==> src/rtl/branch_predictor.sv <==
// Direct-mapped branch target buffer with per-entry saturating direction counters
// and a saturating mispredict statistics counter.
module branch_predictor #(
  parameter int ENTRIES  = 16,
  parameter int CTR_BITS = 2,
  parameter int CNT_W    = 16
) (
  input  logic             CLK,
  input  logic             nRST,
  input  logic [31:0]      lookup_pc,
  output logic             pred_hit,
  output logic             pred_taken,
  output logic [31:0]      pred_target,
  input  logic             upd_valid,
  input  logic [31:0]      upd_pc,
  input  logic             upd_taken,
  input  logic [31:0]      upd_target,
  input  logic             upd_pred_taken,
  input  logic             clear,
  output logic             mispredict,
  output logic [CNT_W-1:0] mispredict_cnt
);

  localparam int IDX   = $clog2(ENTRIES);
  localparam int TAG_W = 30 - IDX;

  localparam logic [CTR_BITS-1:0] CTR_MAX  = '1;
  localparam logic [CTR_BITS-1:0] CTR_ZERO = '0;
  localparam logic [CTR_BITS-1:0] CTR_ONE  = CTR_BITS'(1);
  localparam logic [CTR_BITS-1:0] CTR_WEAK = CTR_ONE << (CTR_BITS - 1);
  localparam logic [CNT_W-1:0]    CNT_MAX  = '1;
  localparam logic [CNT_W-1:0]    CNT_ONE  = CNT_W'(1);

  logic [ENTRIES-1:0]  valid_q;
  logic [TAG_W-1:0]    tag_q [ENTRIES];
  logic [31:0]         tgt_q [ENTRIES];
  logic [CTR_BITS-1:0] ctr_q [ENTRIES];
  logic [CNT_W-1:0]    cnt_q;

  logic [IDX-1:0]      lk_idx;
  logic [TAG_W-1:0]    lk_tag;
  logic [IDX-1:0]      u_idx;
  logic [TAG_W-1:0]    u_tag;
  logic                u_hit;
  logic [CTR_BITS-1:0] ctr_d;
  logic [CNT_W-1:0]    cnt_d;
  logic                unused_upd_pc_lo;

  function automatic logic [CTR_BITS-1:0] sat_inc(input logic [CTR_BITS-1:0] c);
    return (c == CTR_MAX) ? c : c + CTR_ONE;
  endfunction

  function automatic logic [CTR_BITS-1:0] sat_dec(input logic [CTR_BITS-1:0] c);
    return (c == CTR_ZERO) ? c : c - CTR_ONE;
  endfunction

  function automatic logic [CNT_W-1:0] sat_cnt(input logic [CNT_W-1:0] c, input logic inc);
    return (inc && c != CNT_MAX) ? c + CNT_ONE : c;
  endfunction

  assign lk_idx = lookup_pc[IDX+1:2];
  assign lk_tag = lookup_pc[31:IDX+2];
  assign u_idx  = upd_pc[IDX+1:2];
  assign u_tag  = upd_pc[31:IDX+2];
  assign unused_upd_pc_lo = ^upd_pc[1:0];

  // Lookup reads only registered state, so a same-cycle update is never bypassed.
  always_comb begin
    pred_hit    = valid_q[lk_idx] && (tag_q[lk_idx] == lk_tag);
    pred_taken  = pred_hit && ctr_q[lk_idx][CTR_BITS-1];
    pred_target = pred_taken ? tgt_q[lk_idx] : lookup_pc + 32'd4;
  end

  always_comb begin
    u_hit      = valid_q[u_idx] && (tag_q[u_idx] == u_tag);
    ctr_d      = upd_taken ? sat_inc(ctr_q[u_idx]) : sat_dec(ctr_q[u_idx]);
    mispredict = upd_valid && (upd_taken != upd_pred_taken);
    cnt_d      = sat_cnt(cnt_q, mispredict);
  end

  assign mispredict_cnt = cnt_q;

  // Tags and targets are never reset; they are meaningless while valid is low.
  always_ff @(posedge CLK) begin
    if (!nRST) begin
      valid_q <= '0;
      cnt_q   <= '0;
      for (int i = 0; i < ENTRIES; i++) ctr_q[i] <= '0;
    end else begin
      cnt_q <= cnt_d;
      if (clear) begin
        valid_q <= '0;
      end else if (upd_valid) begin
        if (u_hit) begin
          ctr_q[u_idx] <= ctr_d;
          if (upd_taken) tgt_q[u_idx] <= upd_target;
        end else if (upd_taken) begin
          valid_q[u_idx] <= 1'b1;
          tag_q[u_idx]   <= u_tag;
          tgt_q[u_idx]   <= upd_target;
          ctr_q[u_idx]   <= CTR_WEAK;
        end
      end
    end
  end

endmodule

==> config.mk <==
export PLATFORM = asap7
export DESIGN_NAME = branch_predictor
export DESIGN_NICKNAME = d
export VERILOG_FILES = /design/src/rtl/branch_predictor.sv
export SDC_FILE = /design/constraint.sdc
export NUM_CORES = 1
export LEC_CHECK = 0
export ABC_AREA = 1
export BUFFER_PORTS_ARGS = -buffer_cell BUFx4_ASAP7_75t_R
export CAP_MARGIN = 30
export CORE_UTILIZATION = 29
export CORNER = BC
export CTS_CLUSTER_DIAMETER = 20
export DETAILED_ROUTE_END_ITERATION = 8
export PLACE_DENSITY_LB_ADDON = 0.05
export SLEW_MARGIN = 0
export SYNTH_ARGS = -nofsm -noshare
export SYNTH_HDL_FRONTEND = slang
export SYNTH_SLANG_ARGS = --single-unit
==> constraint.sdc <==
# times in ps, capacitances in fF
create_clock -name CLK -period 720 [get_ports CLK]
set_input_delay 72 -clock CLK [delete_from_list [all_inputs] [get_ports CLK]]
set_output_delay 72 -clock CLK [all_outputs]
set_load 0.5 [all_outputs]
# Word-level counts from Yosys, hierarchy flattened
# Memories as Yosys holds them, arrays and structs flattened.
# Index checks and enable logic that the tools add are counted.
# classes
addsub,4
order_cmp,3
n_eq_ne,5
mux,32
bitwise_logic,5
reduce_logical,10
# ops
op,count
$mux W32,2
$eq A26 B26 Y1,2
$add A32 B3 Y32 const B,1
$mux W1,21
$add A16 B1 Y16 const B,1
$ne A16 B16 Y1 const B,1
$or A16 B16 Y16,1
$lt A4 B5 Y1 const B,2
$mux W2,5
$bmux W1 S4,2
$logic_and A1 B1 Y1,6
$demux W1 S4,1
$ge A4 B1 Y1 const B,1
$mux W4,1
$reduce_or A2 Y1,2
$reduce_and A3 Y1,1
$add A2 B1 Y2 const B,1
$eq A2 B2 Y1 const B,1
$logic_not A2 Y1,1
$not A1 Y1,2
$or A1 B1 Y1,2
$sub A2 B1 Y2 const B,1
$ne A1 B1 Y1,1
# word_totals
register_bits,32
ramBits,960
wordCells,64
mem_count,3
# mem_list
name,words,word_bits,rd,rd_clocked_by_memory_dff,wr,line_no,text
tgt_q,16,32,1,0,1,36,logic [31:0] tgt_q [ENTRIES];
tag_q,16,26,2,0,1,35,logic [TAG_W-1:0] tag_q [ENTRIES];
ctr_q,16,2,2,0,16,37,logic [CTR_BITS-1:0] ctr_q [ENTRIES];

# Depth between registers and ports, before layout
# Gate-level depths: netlist of run 1.
# depth
ltp_word,11
ltp_mapped,21
mapped_depth_nobuf,17

# Worst setup path after synthesis of run 1
# No wires, ideal clock.
# synth_path
kind,input port to output port
startpoint,in lookup_pc[3]
endpoint,out pred_target[2]
t_arrival_ps,353.7
t_required_ps,648.0
slack_ps,294.3
stages,18
n_path_buf,5
path_cell_list,BUFx2 BUFx3 BUFx2 BUFx3 OAI21x1 AOI21x1 OAI21x1 AO21x1 NAND2x1 INVx1 NAND2x1 NOR2x1 NAND2x1 NOR2x1 NAND2x1 BUFx2 OAI21x1 NAND2x1
# synth_between
elab_chain_len,5
word_cells_on_any_way,9
classes_between,eq/ne: 1; mux: 3; reduce/logical: 2; memory: 3
# synth_lines
element,line_no,text
start: declaration,10,"input logic [31:0] lookup_pc,"
$mem_v2 Z16 W26 / $bmux W1 S4 (equally long branches),--,
$eq A26 B26 Y1 / $mux W1 (equally long branches),69,pred_hit = valid_q[lk_idx] && (tag_q[lk_idx] == lk_tag);
$logic_and A1 B1 Y1,69,
$logic_and A1 B1 Y1,70,pred_taken = pred_hit && ctr_q[lk_idx][CTR_BITS-1];
$mux W32 (*),71,pred_target = pred_taken ? tgt_q[lk_idx] : lookup_pc + 32'd4;
end: declaration,13,"output logic [31:0] pred_target,"
# Every way passes the cells marked *; elsewhere a longest branch is shown, timed or not. The select of a mux whose other input is x is not followed.

# Worst setup path in the final report of run 1
# layout_path
startpoint,in lookup_pc[3]
endpoint,out pred_target[21]
# Same word-level chain as after synthesis.

==> results of run 1 <==
==> area by class of cell <==
cell class                 count  area, µm²
clock buffer                  98       32.8
clock inverter                14       2.26
fill                       14000       2000
inverter                     918       40.5
multi-input combinational   4669        466
sequential                   992        289
tap                          599       17.5
timing repair buffer         364       36.5
==> cells in the final DEF (no fill, tap or decap), types with 4 or more instances in the layout <==
cell / synthesis / final
NAND2x2: 2 / 19
NOR2x1: 1408 / 1398
OAI22x1: 16 / 16
DFFHQNx1: 992 / 992
XNOR2x2: 10 / 10
OA211x2: 19 / 19
AOI22x1: 37 / 37
AO21x1: 1015 / 1014
OAI21x1: 438 / 438
AOI21x1: 289 / 289
BUFx2: 443 / 45
OR4x1: 7 / 7
BUFx6f: 38 / 48
BUFx12: 0 / 14
XOR2x2: 48 / 48
BUFx4f: 22 / 8
AO22x1: 31 / 31
OA22x2: 41 / 41
NOR3x1: 30 / 30
AND2x2: 50 / 49
OR2x2: 8 / 8
AO32x1: 6 / 6
AOI221x1: 21 / 21
AOI211x1: 4 / 4
INVx1: 914 / 910
AND5x1: 4 / 4
INVx3: 0 / 10
AND4x1: 9 / 9
BUFx3: 48 / 132
BUFx4: 3 / 148
AND3x1: 125 / 124
AO221x1: 93 / 93
BUFx16f: 0 / 5
OA21x2: 410 / 410
BUFx24: 0 / 60
NAND3x1: 78 / 78
NOR2x2: 10 / 20
NAND2x1: 454 / 437
==> power groups by stage <==
stage | clock, mW | combinational [mW] | sequential (mW)
2_1_floorplan | 0 | 1.03 | 2.65
3_3_place_gp | 0 | 1.20 | 2.67
3_5_place_dp | 0 | 1.20 | 2.67
4_1_cts | 2.27 | 1.21 | 2.60
5_1_grt | 2.33 | 1.27 | 2.61
6_report | 2.24 | 1.21 | 2.60
==> final timing paths <==
path / slack, ps / end / startpoint / cells past startpoint
setup reg to reg: 287 / tag_q[2][10] / tag_q[0][16] / 16
setup / recovery: 82 / pred_target[21] / lookup_pc[3] / 18
hold / removal: 16 / tgt_q[7][24] / upd_target[24] / 2
hold reg to reg: 35 / ctr_q[2][0] / ctr_q[2][0] / 1
==> cells in the mapped netlist (3+ instances only) <==
master    instances  share of area (%)
OA21x2          410                5.0
BUFx2           443                3.8
AO21x1         1015                 11
BUFx6f           38               0.66
DFFHQNx1        992                 34
OR3x1             3              0.031
XOR2x2           48               0.92
AO22x1           31               0.48
AND2x2           50               0.52
NOR2x2           10               0.17
BUFx4f           22               0.31
AOI211x1          4              0.083
AOI21x1         289                4.0
OR4x1             7              0.085
AO32x1            6              0.083
AO221x1          93                1.6
OAI22x1          16               0.28
NAND3x1          78                1.5
AOI22x1          37               0.64
AND4x1            9               0.11
NOR3x1           30               0.57
BUFx4             3              0.036
AND3x1          125                1.3
OR2x2             8              0.083
OA22x2           41               0.71
OA211x2          19               0.26
NOR2x1         1408                 15
NAND2x1         454                4.7
OAI21x1         438                6.1
BUFx3            48               0.50
BUFx5            11               0.15
AND5x1            4              0.055
INVx1           914                4.8
XNOR2x2          10               0.19
AOI221x1         21               0.51
==> cell families (layout without fill, tap and decap cells) <==
kind of cell | count (synthesis) | in the layout | synth area share (%)
xor gates and xnor gates | 58 | 58 | 1.11
and+or+nand+nor | 2190 | 2190 | 23.9
buffers and inverters | 1485 | 1394 | 10.3
AOI/OAI and AO/OA | 2420 | 2420 | 30.3
adders and majority gates | 1 | 1 | 0.0156
DFF | 992 | 992 | 34.4
==> through the flow <==
stage                     worst slack, ps  hold WS [ps]
after CTS                             103        0.0215
after detailed placement              103          34.5
after floorplan                       294          33.4
after global placement                102          34.5
after global routing                 62.8          8.42
final                                82.2          15.8
==> state kept, by name, summed over array words and instances (netlist names) <==
signal	flops
tgt_q	512
valid_q	16
tag_q	416
mispredict_cnt	16
ctr_q	32
==> layer usage <==
layer,global-route usage [%],vias to the layer above
M1,-,22800
M2,25.3,35500
M3,23.1,1869
M4,1.31,278
M5,1.49,0
M6,0,0
M7,0,-
==> worst register-to-register path, stage delays in order (launching register included) <==
cell	delay [ps]
DFFHQNx1	47
INVx1	16
NAND2x1	14
AOI21x1	10
OAI21x1	16
INVx1	9
NOR2x1	15
AOI21x1	17
NOR2x1	13
NAND2x1	8
NOR2x1	10
NAND3x1	17
OAI21x1	69
NOR2x2	66
BUFx6f	34
NOR2x1	48
AO21x1	14
==> timing repair <==
action,in CTS,in global routing
hold buffers,34,0
endpoints found under the hold margin,117,0
resized for setup,0,0
==> flow_summary_export.csv, run 1 <==
group,metric,value,unit
synth,syn_avg_cell_area,0.118,µm²
route,wl_m3,14.4,mm
power_and_ir_drop,p_per_area,6820,nW/µm²
floorplan,initial_utilization,29.1,%
critical_path,required,648,ps
critical_path,crit_family,"buffers and inverters",
route,wl_per_cell,3.71,µm
timing,finalHoldViolations,0,
final_layout,synthToLayoutAreaGrowth,5.27,%
clock_network,cts_buffers,61,
route,dr.pass1.iters,5,
critical_path,slowest_delay,68,ps
clock_network,cts_root_buffer,"BUFx16f",
floorplan,core_area,2890,µm²
final_layout,drive_gt1_share,15.8,%
final_layout,nNetsFinal,7108,
floorplan,die_w,55.9,µm
route,top_layer_used,"M5",
timing,period_needed,638,ps
power_and_ir_drop,power,6.04,mW
clock_network,cts_htree_levels,2,
critical_path,worst_setup_path_end_kind,"output port",
timing,finClkSkew,12.0,ps
power_and_ir_drop,swShare,28.3,%
timing,finalCritPeriodShare,88.6,%
power_and_ir_drop,p_seq_share,43.0,%
timing,rsz0062_at_grt,"false",
placed_design,gp_congestion,0.555,
critical_path,worstPathCellList,"BUFx4, INVx4, BUFx6f, BUFx3, AO21x1, AOI21x1, OAI21x1, AO21x1, NAND2x1, NOR2x1, NAND2x1, NOR2x1, NAND2x1, NOR2x2, BUFx6f, NAND3x1, NAND2x1, BUFx4",
power_and_ir_drop,pwr-share-comb,20.0,%
job,max_cap_violations,0,
critical_path,start_kind,"input pin",
clock_network,cts_setup_buffers,0,
synth,synth-warning-count,1,
clock_network,cts_sinks,992,
final_layout,layout.cells.non_filler,7654,
route,routed_wl,28.4,mm
global_routing,grt_pass1_wl,38.6,mm
power_and_ir_drop,p_int,4.33,mW
route,routed-wl-m4,1.08,mm
final_layout,final_util,30.6,%
global_routing,grt_max_degree,84,
hold_path,min_path_type,"input pin to flop",
placed_design,placed_cells,7508,
route,avgViaCountPerCell,7.90,
critical_path,crit_arrival,566,ps
timing,relSlewSlack,25.9,%
critical_path,cpMaxStageDelayCell,"BUFx3",
global_routing,grt_pass1_vias,53100,
synth,synth_ff_type,"DFFHQNx1",
floorplan,rows,199,
floorplan,die_area,3120,µm²
global_routing,track_usage,10.6,%
floorplan,ioPinCount,153,
route,ant_nets,0,
final_layout,stdcell_area,885,µm²
timing,fmax,1.57,GHz
synth,synth_seq_cells,992,
timing,tns,0,ps
placed_design,dpl.hpwl,18.2,mm
synth,syn-num-nets,7248,
route,drtIter0Drc,986,
critical_path,path_max_fanout,52,
timing,report.final.slew_viol_count,0,
synth,synthArstFlopShare,0,%
synth,synth_cell_types,42,
route,via_count,60500,
global_routing,grt.overflow.total,0,
run_status,status,"complete, no violations",
power_and_ir_drop,pwr-share-clk,37.0,%
power_and_ir_drop,max-vdd-ir-drop,3330,µV
critical_path,critical_path_class,"input pin to output port",
route,wl_m2,12.3,mm
placed_design,placed_area,848,µm²
timing,worst-slew-pin-transition,237,ps
clock_network,clock_latency,84,ps
synth,netlist_area,841,µm²
timing,setup_viol,0,
clock_network,clk_pin_slew,18,ps
final_layout,n_antenna_cell,0,
floorplan,dieHeight,55.9,µm
clock_network,clockBufferDepth,3,
synth,synthCells,7146,
route,drc,0,
power_and_ir_drop,leakage,538,nW
critical_path,cp.buffers_inverters,6,
synth,ys_seq_area_share,34.4,%
power_and_ir_drop,net-switching-power,1.71,mW
clock_network,cts_tree,"done",
placed_design,port_buffers,150,
critical_path,cp_common_cell,"NAND2x1",
No activity file was read; power rests on OpenSTA's default activity.
==> inputs of run 2 (changes only) <==
==> constraint.sdc (replaced) <==
# times in ps, capacitances in fF
create_clock -name CLK -period 610 [get_ports CLK]
set_input_delay 61 -clock CLK [delete_from_list [all_inputs] [get_ports CLK]]
set_output_delay 61 -clock CLK [all_outputs]
set_load 0.5 [all_outputs]
==> run 2 against run 1 <==
  * Clock-buffer cell count is 2 lower
  * Global-route usage hardly changed
  * Critical path type unchanged
  * Setup slack got worse by 41 ps
  * Cell area is 0.84% higher
  * Register-to-register slack worse by 86 ps
==> flow_summary_export.csv, run 2 (synthesized netlist as in run 1, its figures left out) <==
group,metric,value,unit
run_status,status,"complete, no violations",
clock_network,clock_latency,86,ps
critical_path,regToRegEndpoint,"tag_q[12][8]",
critical_path,r2r_slack,201,ps
route,avgViaCountPerCell,7.88,
route,drtIter0Drc,942,
clock_network,cts_sinks,992,
route,ant_nets,0,
route,via_count,61000,
route,routed-wl-m4,1.17,mm
clock_network,cts_htree_levels,2,
final_layout,nFillCells,14000,
placed_design,place_ws,50.2,ps
job,max_cap_violations,0,
timing,finalHoldViolations,0,
critical_path,rr_worst_depth,17,
hold_path,hold_depth,3,
final_layout,final_common_cell,"NOR2x1",
clock_network,cts_root_buffer,"BUFx16f",
critical_path,start_kind,"input pin",
clock_network,cts_setup_buffers,0,
timing,timing.hold.ws,16.7,ps
global_routing,grt_max_degree,84,
timing,finalCritPeriodShare,93.2,%
critical_path,slowest_delay,50,ps
final_layout,stdcell_area,893,µm²
route,wl_m2,12.4,mm
global_routing,grt_pass1_vias,52800,
final_layout,layout.cells.non_filler,7742,
critical_path,cp_common_cell,"NAND2x1",
route,drc,0,
power_and_ir_drop,max-vdd-ir-drop,4780,µV
global_routing,track_usage,10.7,%
floorplan,ioPinCount,153,
global_routing,grt.overflow.total,0,
critical_path,critical_path_class,"input pin to output port",
final_layout,final_util,30.9,%
critical_path,worst_setup_path_end_kind,"output port",
final_layout,n_antenna_cell,0,
timing,rsz0062_at_grt,"false",
final_layout,nNetsFinal,7194,
power_and_ir_drop,power,7.12,mW
critical_path,worstPathCellList,"BUFx8, INVx3, NAND2x2, BUFx3, OA22x2, AOI21x1, OAI21x1, NAND2x1, NAND2x1, INVx1, NOR2x1, NAND2x1, NOR2x1, NAND2x1, NOR2x2, BUFx6f, NAND3x1, NAND2x1, BUFx4",
timing,period_needed,569,ps
floorplan,die_w,55.9,µm
timing,report.final.slew_viol_count,0,
placed_design,port_buffers,150,
timing,relSlewSlack,33.3,%
critical_path,crit_family,"simple AND/OR/NAND/NOR gates",
power_and_ir_drop,p_per_area,7980,nW/µm²
final_layout,regMostFlops,"tgt_q",
final_layout,top_regs,"tgt_q x512, tag_q x416, ctr_q x32",
floorplan,initial_utilization,29.1,%
timing,worst-slew-pin-transition,214,ps
timing,tns,0,ps
timing,finClkSkew,13.2,ps
route,dr.pass1.iters,4,
critical_path,path_max_fanout,32,
placed_design,dpl.hpwl,18.5,mm
critical_path,timing.rr.start,"tag_q[5][5]",
route,routed_wl,28.6,mm
placed_design,placed_area,851,µm²
critical_path,cp.buffers_inverters,6,
timing,fin_ws,41.3,ps
critical_path,crit_arrival,508,ps
floorplan,rows,199,
placed_design,placed_cells,7542,
route,wl_per_cell,3.69,µm
final_layout,largest_reg_flops,512,
critical_path,required,549,ps
global_routing,grt_pass1_wl,38.7,mm
timing,setup_viol,0,
floorplan,core_area,2890,µm²
clock_network,clockBufferDepth,3,
final_layout,synthToLayoutAreaGrowth,6.15,%
hold_path,worstHoldStart,"upd_target[19]",
clock_network,clk_pin_slew,16,ps
final_layout,drive_gt1_share,16.8,%
hold_path,min_path_type,"input pin to flop",
placed_design,gp_congestion,0.554,
hold_path,hold_path_end,"tgt_q[11][19]",
clock_network,cts_buffers,61,
clock_network,cts_tree,"done",
final_layout,final_cell_mix,"NOR2x1, AO21x1, DFFHQNx1",
power_and_ir_drop,leakage,545,nW
timing,fmax,1.76,GHz
floorplan,die_area,3120,µm²
route,wl_m3,14.4,mm
floorplan,dieHeight,55.9,µm
critical_path,cpMaxStageDelayCell,"NAND2x2",
-- run 2: cell types whose count changed in the layout (fill, tap and decap cells not counted), sizes merged --
cell  change
BUF      +84
INV       +4
-- run 2: area by class of cell --
| cell class | instances | area, µm² | share of cell area (%) |
|---|---|---|---|
| multi-input cells | 4669 | 466 | 52.3 |
| well taps | 599 | 17.5 | 1.96 |
| flip-flops and latches | 992 | 289 | 32.4 |
| clock inverters | 18 | 2.62 | 0.294 |
| inverters | 918 | 40.5 | 4.53 |
| clock buffers | 96 | 32.2 | 3.61 |
| repair buffers | 450 | 44.2 | 4.95 |
-- run 2: power breakdown --
| part | switching, mW | internal, mW |
|---|---|---|
| combinational | 0.803 | 0.633 |
| clock | 1.02 | 1.59 |
| sequential | 0.203 | 2.86 |
-- run 2: repair_timing --
| item | CTS | global route |
|---|---|---|
| endpoints found under the hold margin | 403 | 0 |
| gates resized for setup | 0 | 0 |
| hold buffers | 85 | 0 |
-- run 2: worst max-delay path by stage --
| stage | from | endpoint | slack (ps) | cells after the start |
|---|---|---|---|---|
| detailed placement | lookup_pc[2] | pred_target[22] | 50 | 19 |
| CTS | lookup_pc[2] | pred_target[22] | 50 | 19 |
| global route | lookup_pc[2] | pred_target[25] | 25 | 19 |
| global placement | lookup_pc[2] | pred_target[22] | 50 | 19 |
| floorplan | lookup_pc[3] | pred_target[2] | 206 | 18 |
| finish | lookup_pc[2] | pred_target[25] | 41 | 19 |
-- run 2: routing by layer --
layer  vias up  global-route usage (%)  share of wire, %
M1       23000                       -                 -
M2       35700                    25.6                44
M3        2019                    22.9                50
M4         272                    1.32               4.1
M5           7                    1.48               2.0
M6           4                  0.0177             0.018
M7           -                  0.0159             0.014
-- run 2: worst register-to-register path, stage by stage, from the launching register on --
cell and delay, ps:
DFFHQNx1 48, NOR2x1 13, OAI21x1 10, AOI21x1 14, NOR2x1 21, NAND2x1 21, NAND2x1 15, NAND2x1 13
NOR2x1 9, NAND2x1 11, NOR2x1 9, NAND2x1 21, OAI21x1 12, BUFx3 38, NOR2x2 54, BUFx3 52
NOR2x1 23, AO21x1 17
==> inputs of run 3 (changes only) <==
--- a/config.mk
+++ b/config.mk
@@ -8,10 +8,12 @@
 export ABC_AREA = 1
 export BUFFER_PORTS_ARGS = -buffer_cell BUFx4_ASAP7_75t_R
 export CAP_MARGIN = 30
+export CORE_ASPECT_RATIO = 0.9
 export CORE_UTILIZATION = 29
 export CORNER = BC
 export CTS_CLUSTER_DIAMETER = 20
 export DETAILED_ROUTE_END_ITERATION = 8
+export GPL_TIMING_DRIVEN = 0
 export PLACE_DENSITY_LB_ADDON = 0.05
 export SLEW_MARGIN = 0
 export SYNTH_ARGS = -nofsm -noshare
==> run 3 against run 2 <==
  * Hold slack got worse by 4.1 ps
  * Core utilization increased by 0.78 points
  * Fmax decreased by 3.7%
  * Power increased by 2.5%
  * Critical path depth increased by 1
  * Cell count increased by 3.7%
  * Sequential power about the same
  * Sequential cell count unchanged
  * Non-clock buffer count increased by 326
  * Register-to-register slack improved by 12 ps
==> flow_summary_export.csv, run 3 (synthesized netlist as in run 1, its figures left out) <==
group,metric,value,unit
critical_path,worst_setup_path_end_kind,"output port",
final_layout,final_cell_mix,"NOR2x1, AO21x1, DFFHQNx1",
floorplan,ioPinCount,153,
final_layout,n_antenna_cell,0,
route,via_count,70400,
route,dr.pass1.iters,5,
power_and_ir_drop,p_seq_share,42.1,%
global_routing,grt_max_degree,23,
clock_network,cts_sinks,992,
critical_path,path_max_fanout,10,
critical_path,slowest_delay,52,ps
run_status,status,"complete, no violations",
clock_network,cts_root_buffer,"BUFx16f",
route,avgViaCountPerCell,8.77,
final_layout,final_util,31.7,%
floorplan,die_area,3120,µm²
final_layout,stdcell_area,911,µm²
floorplan,die_w,58.8,µm
route,drtIter0Drc,1329,
route,drc,0,
clock_network,cts_buffers,59,
placed_design,placed_area,870,µm²
clock_network,cts_resized,0,
timing,fmax,1.69,GHz
timing,relSlewSlack,52.7,%
route,routed_wl,41.5,mm
power_and_ir_drop,swShare,29.9,%
clock_network,clk_pin_slew,14,ps
power_and_ir_drop,net-switching-power,2.19,mW
clock_network,clockBufferDepth,3,
final_layout,regArea,289,µm²
final_layout,nFillCells,14100,
critical_path,critical_path_class,"input pin to output port",
final_layout,drive_gt1_share,20.0,%
timing,finalCritPeriodShare,96.8,%
timing,worst-slew-pin-transition,151,ps
global_routing,grt_pass1_vias,56000,
critical_path,crit_family,"buffers and inverters",
clock_network,cts_setup_buffers,0,
power_and_ir_drop,max-vdd-ir-drop,4160,µV
timing,rsz0062_at_grt,"false",
clock_network,cts_tree,"done",
hold_path,min_path_type,"input pin to flop",
global_routing,grt.overflow.total,0,
timing,setup_viol,0,
final_layout,synthToLayoutAreaGrowth,8.38,%
timing,report.final.slew_viol_count,0,
floorplan,core_area,2880,µm²
final_layout,regMostFlops,"tgt_q",
critical_path,cp.buffers_inverters,8,
floorplan,dieHeight,53.1,µm
route,ant_nets,0,
final_layout,multi_input_area,465,µm²
critical_path,crit_arrival,530,ps
power_and_ir_drop,p_int,5.11,mW
power_and_ir_drop,pwr-share-clk,36.4,%
timing,finalHoldViolations,0,
critical_path,start_kind,"input pin",
power_and_ir_drop,power,7.30,mW
placed_design,port_buffers,118,
final_layout,top_regs,"tgt_q x512, tag_q x416, ctr_q x32",
timing,tns,0,ps
global_routing,grt_pass1_wl,51.9,mm
route,wl_per_cell,5.17,µm
clock_network,cts_htree_levels,2,
job,max_cap_violations,0,
critical_path,required,549,ps
placed_design,gp_congestion,0.659,
critical_path,cpMaxStageDelayCell,"BUFx2",
power_and_ir_drop,p_per_area,8010,nW/µm²
final_layout,nNetsFinal,7518,
floorplan,initial_utilization,29.2,%
placed_design,dpl.hpwl,29.9,mm
clock_network,clock_latency,92,ps
floorplan,rows,188,
critical_path,worstPathCellList,"BUFx4, BUFx3, BUFx2, BUFx2, BUFx2, OAI21x1, AOI21x1, OAI21x1, NAND3x1, NAND2x1, NOR2x1, NAND2x1, INVx1, NAND2x1, NOR2x1, NAND2x1, BUFx2, OAI21x1, NAND2x1, BUFx4",
power_and_ir_drop,pwr-share-comb,21.5,%
final_layout,final_common_cell,"NOR2x1",
timing,finClkSkew,14.3,ps
power_and_ir_drop,leakage,556,nW
final_layout,largest_reg_flops,512,
timing,period_needed,591,ps
global_routing,track_usage,15.3,%
critical_path,cp_common_cell,"NAND2x1",
==> run 3: routing by layer <==
layer	wire length, µm	vias to the layer above	global-route usage, %
M7	35	-	0.111
M6	72	6	0.221
M5	1140	28	2.74
M4	3450	564	4.34
M3	20400	4639	32.1
M2	16500	41500	34.5
M1	-	23600	-
==> run 3: through the flow <==
stage	cells	worst slack [ps]	hold slack, ps
6_report	8031	19.2	12.6
5_1_grt	8031	11.2	8.32
4_1_cts	8031	35.2	0.0210
3_5_place_dp	7830	34.8	34.5
3_3_place_gp	7830	33.8	34.3
2_1_floorplan	7146	206	33.4
==> run 3: path summary, 6_finish.rpt <==
path | from | slack (ps) | endpoint | cells after the start
max | lookup_pc[2] | 19 | pred_target[13] | 20
min | upd_target[26] | 13 | tgt_q[2][26] | 3
max reg2reg | tag_q[14][19] | 213 | tag_q[4][7] | 15
min reg2reg | ctr_q[4][0] | 35 | ctr_q[4][0] | 1
==> run 3: repair_timing <==
item                                    in CTS  in global routing
endpoints found under the hold margin      296                  0
hold buffers                                91                  0
endpoints found under the setup margin       0                  0
==> run 3: final cells by class <==
cell class                 instances  share of cell area [%]
sequential                       992                    31.7
buffer                           567                    5.13
timing repair buffer             209                    2.05
clock buffer                      94                    3.55
inverter                         918                    4.42
tap                              566                    1.81
clock inverter                    16                   0.320
multi-input combinational       4669                    51.0
==> run 3: tightest hold or removal path, stage by stage <==
cell	delay (ps)
BUFx2	11
BUFx4	20
OA21x2	18
==> run 3: power by group through the flow <==
stage          logic (mW)  clock network (mW)  registers (mW)
6_report             1.57                2.65            3.08
2_1_floorplan        1.21                   0            3.13
3_5_place_dp         1.53                   0            3.16
5_1_grt              1.61                2.74            3.08
4_1_cts              1.55                2.66            3.08
3_3_place_gp         1.53                   0            3.16
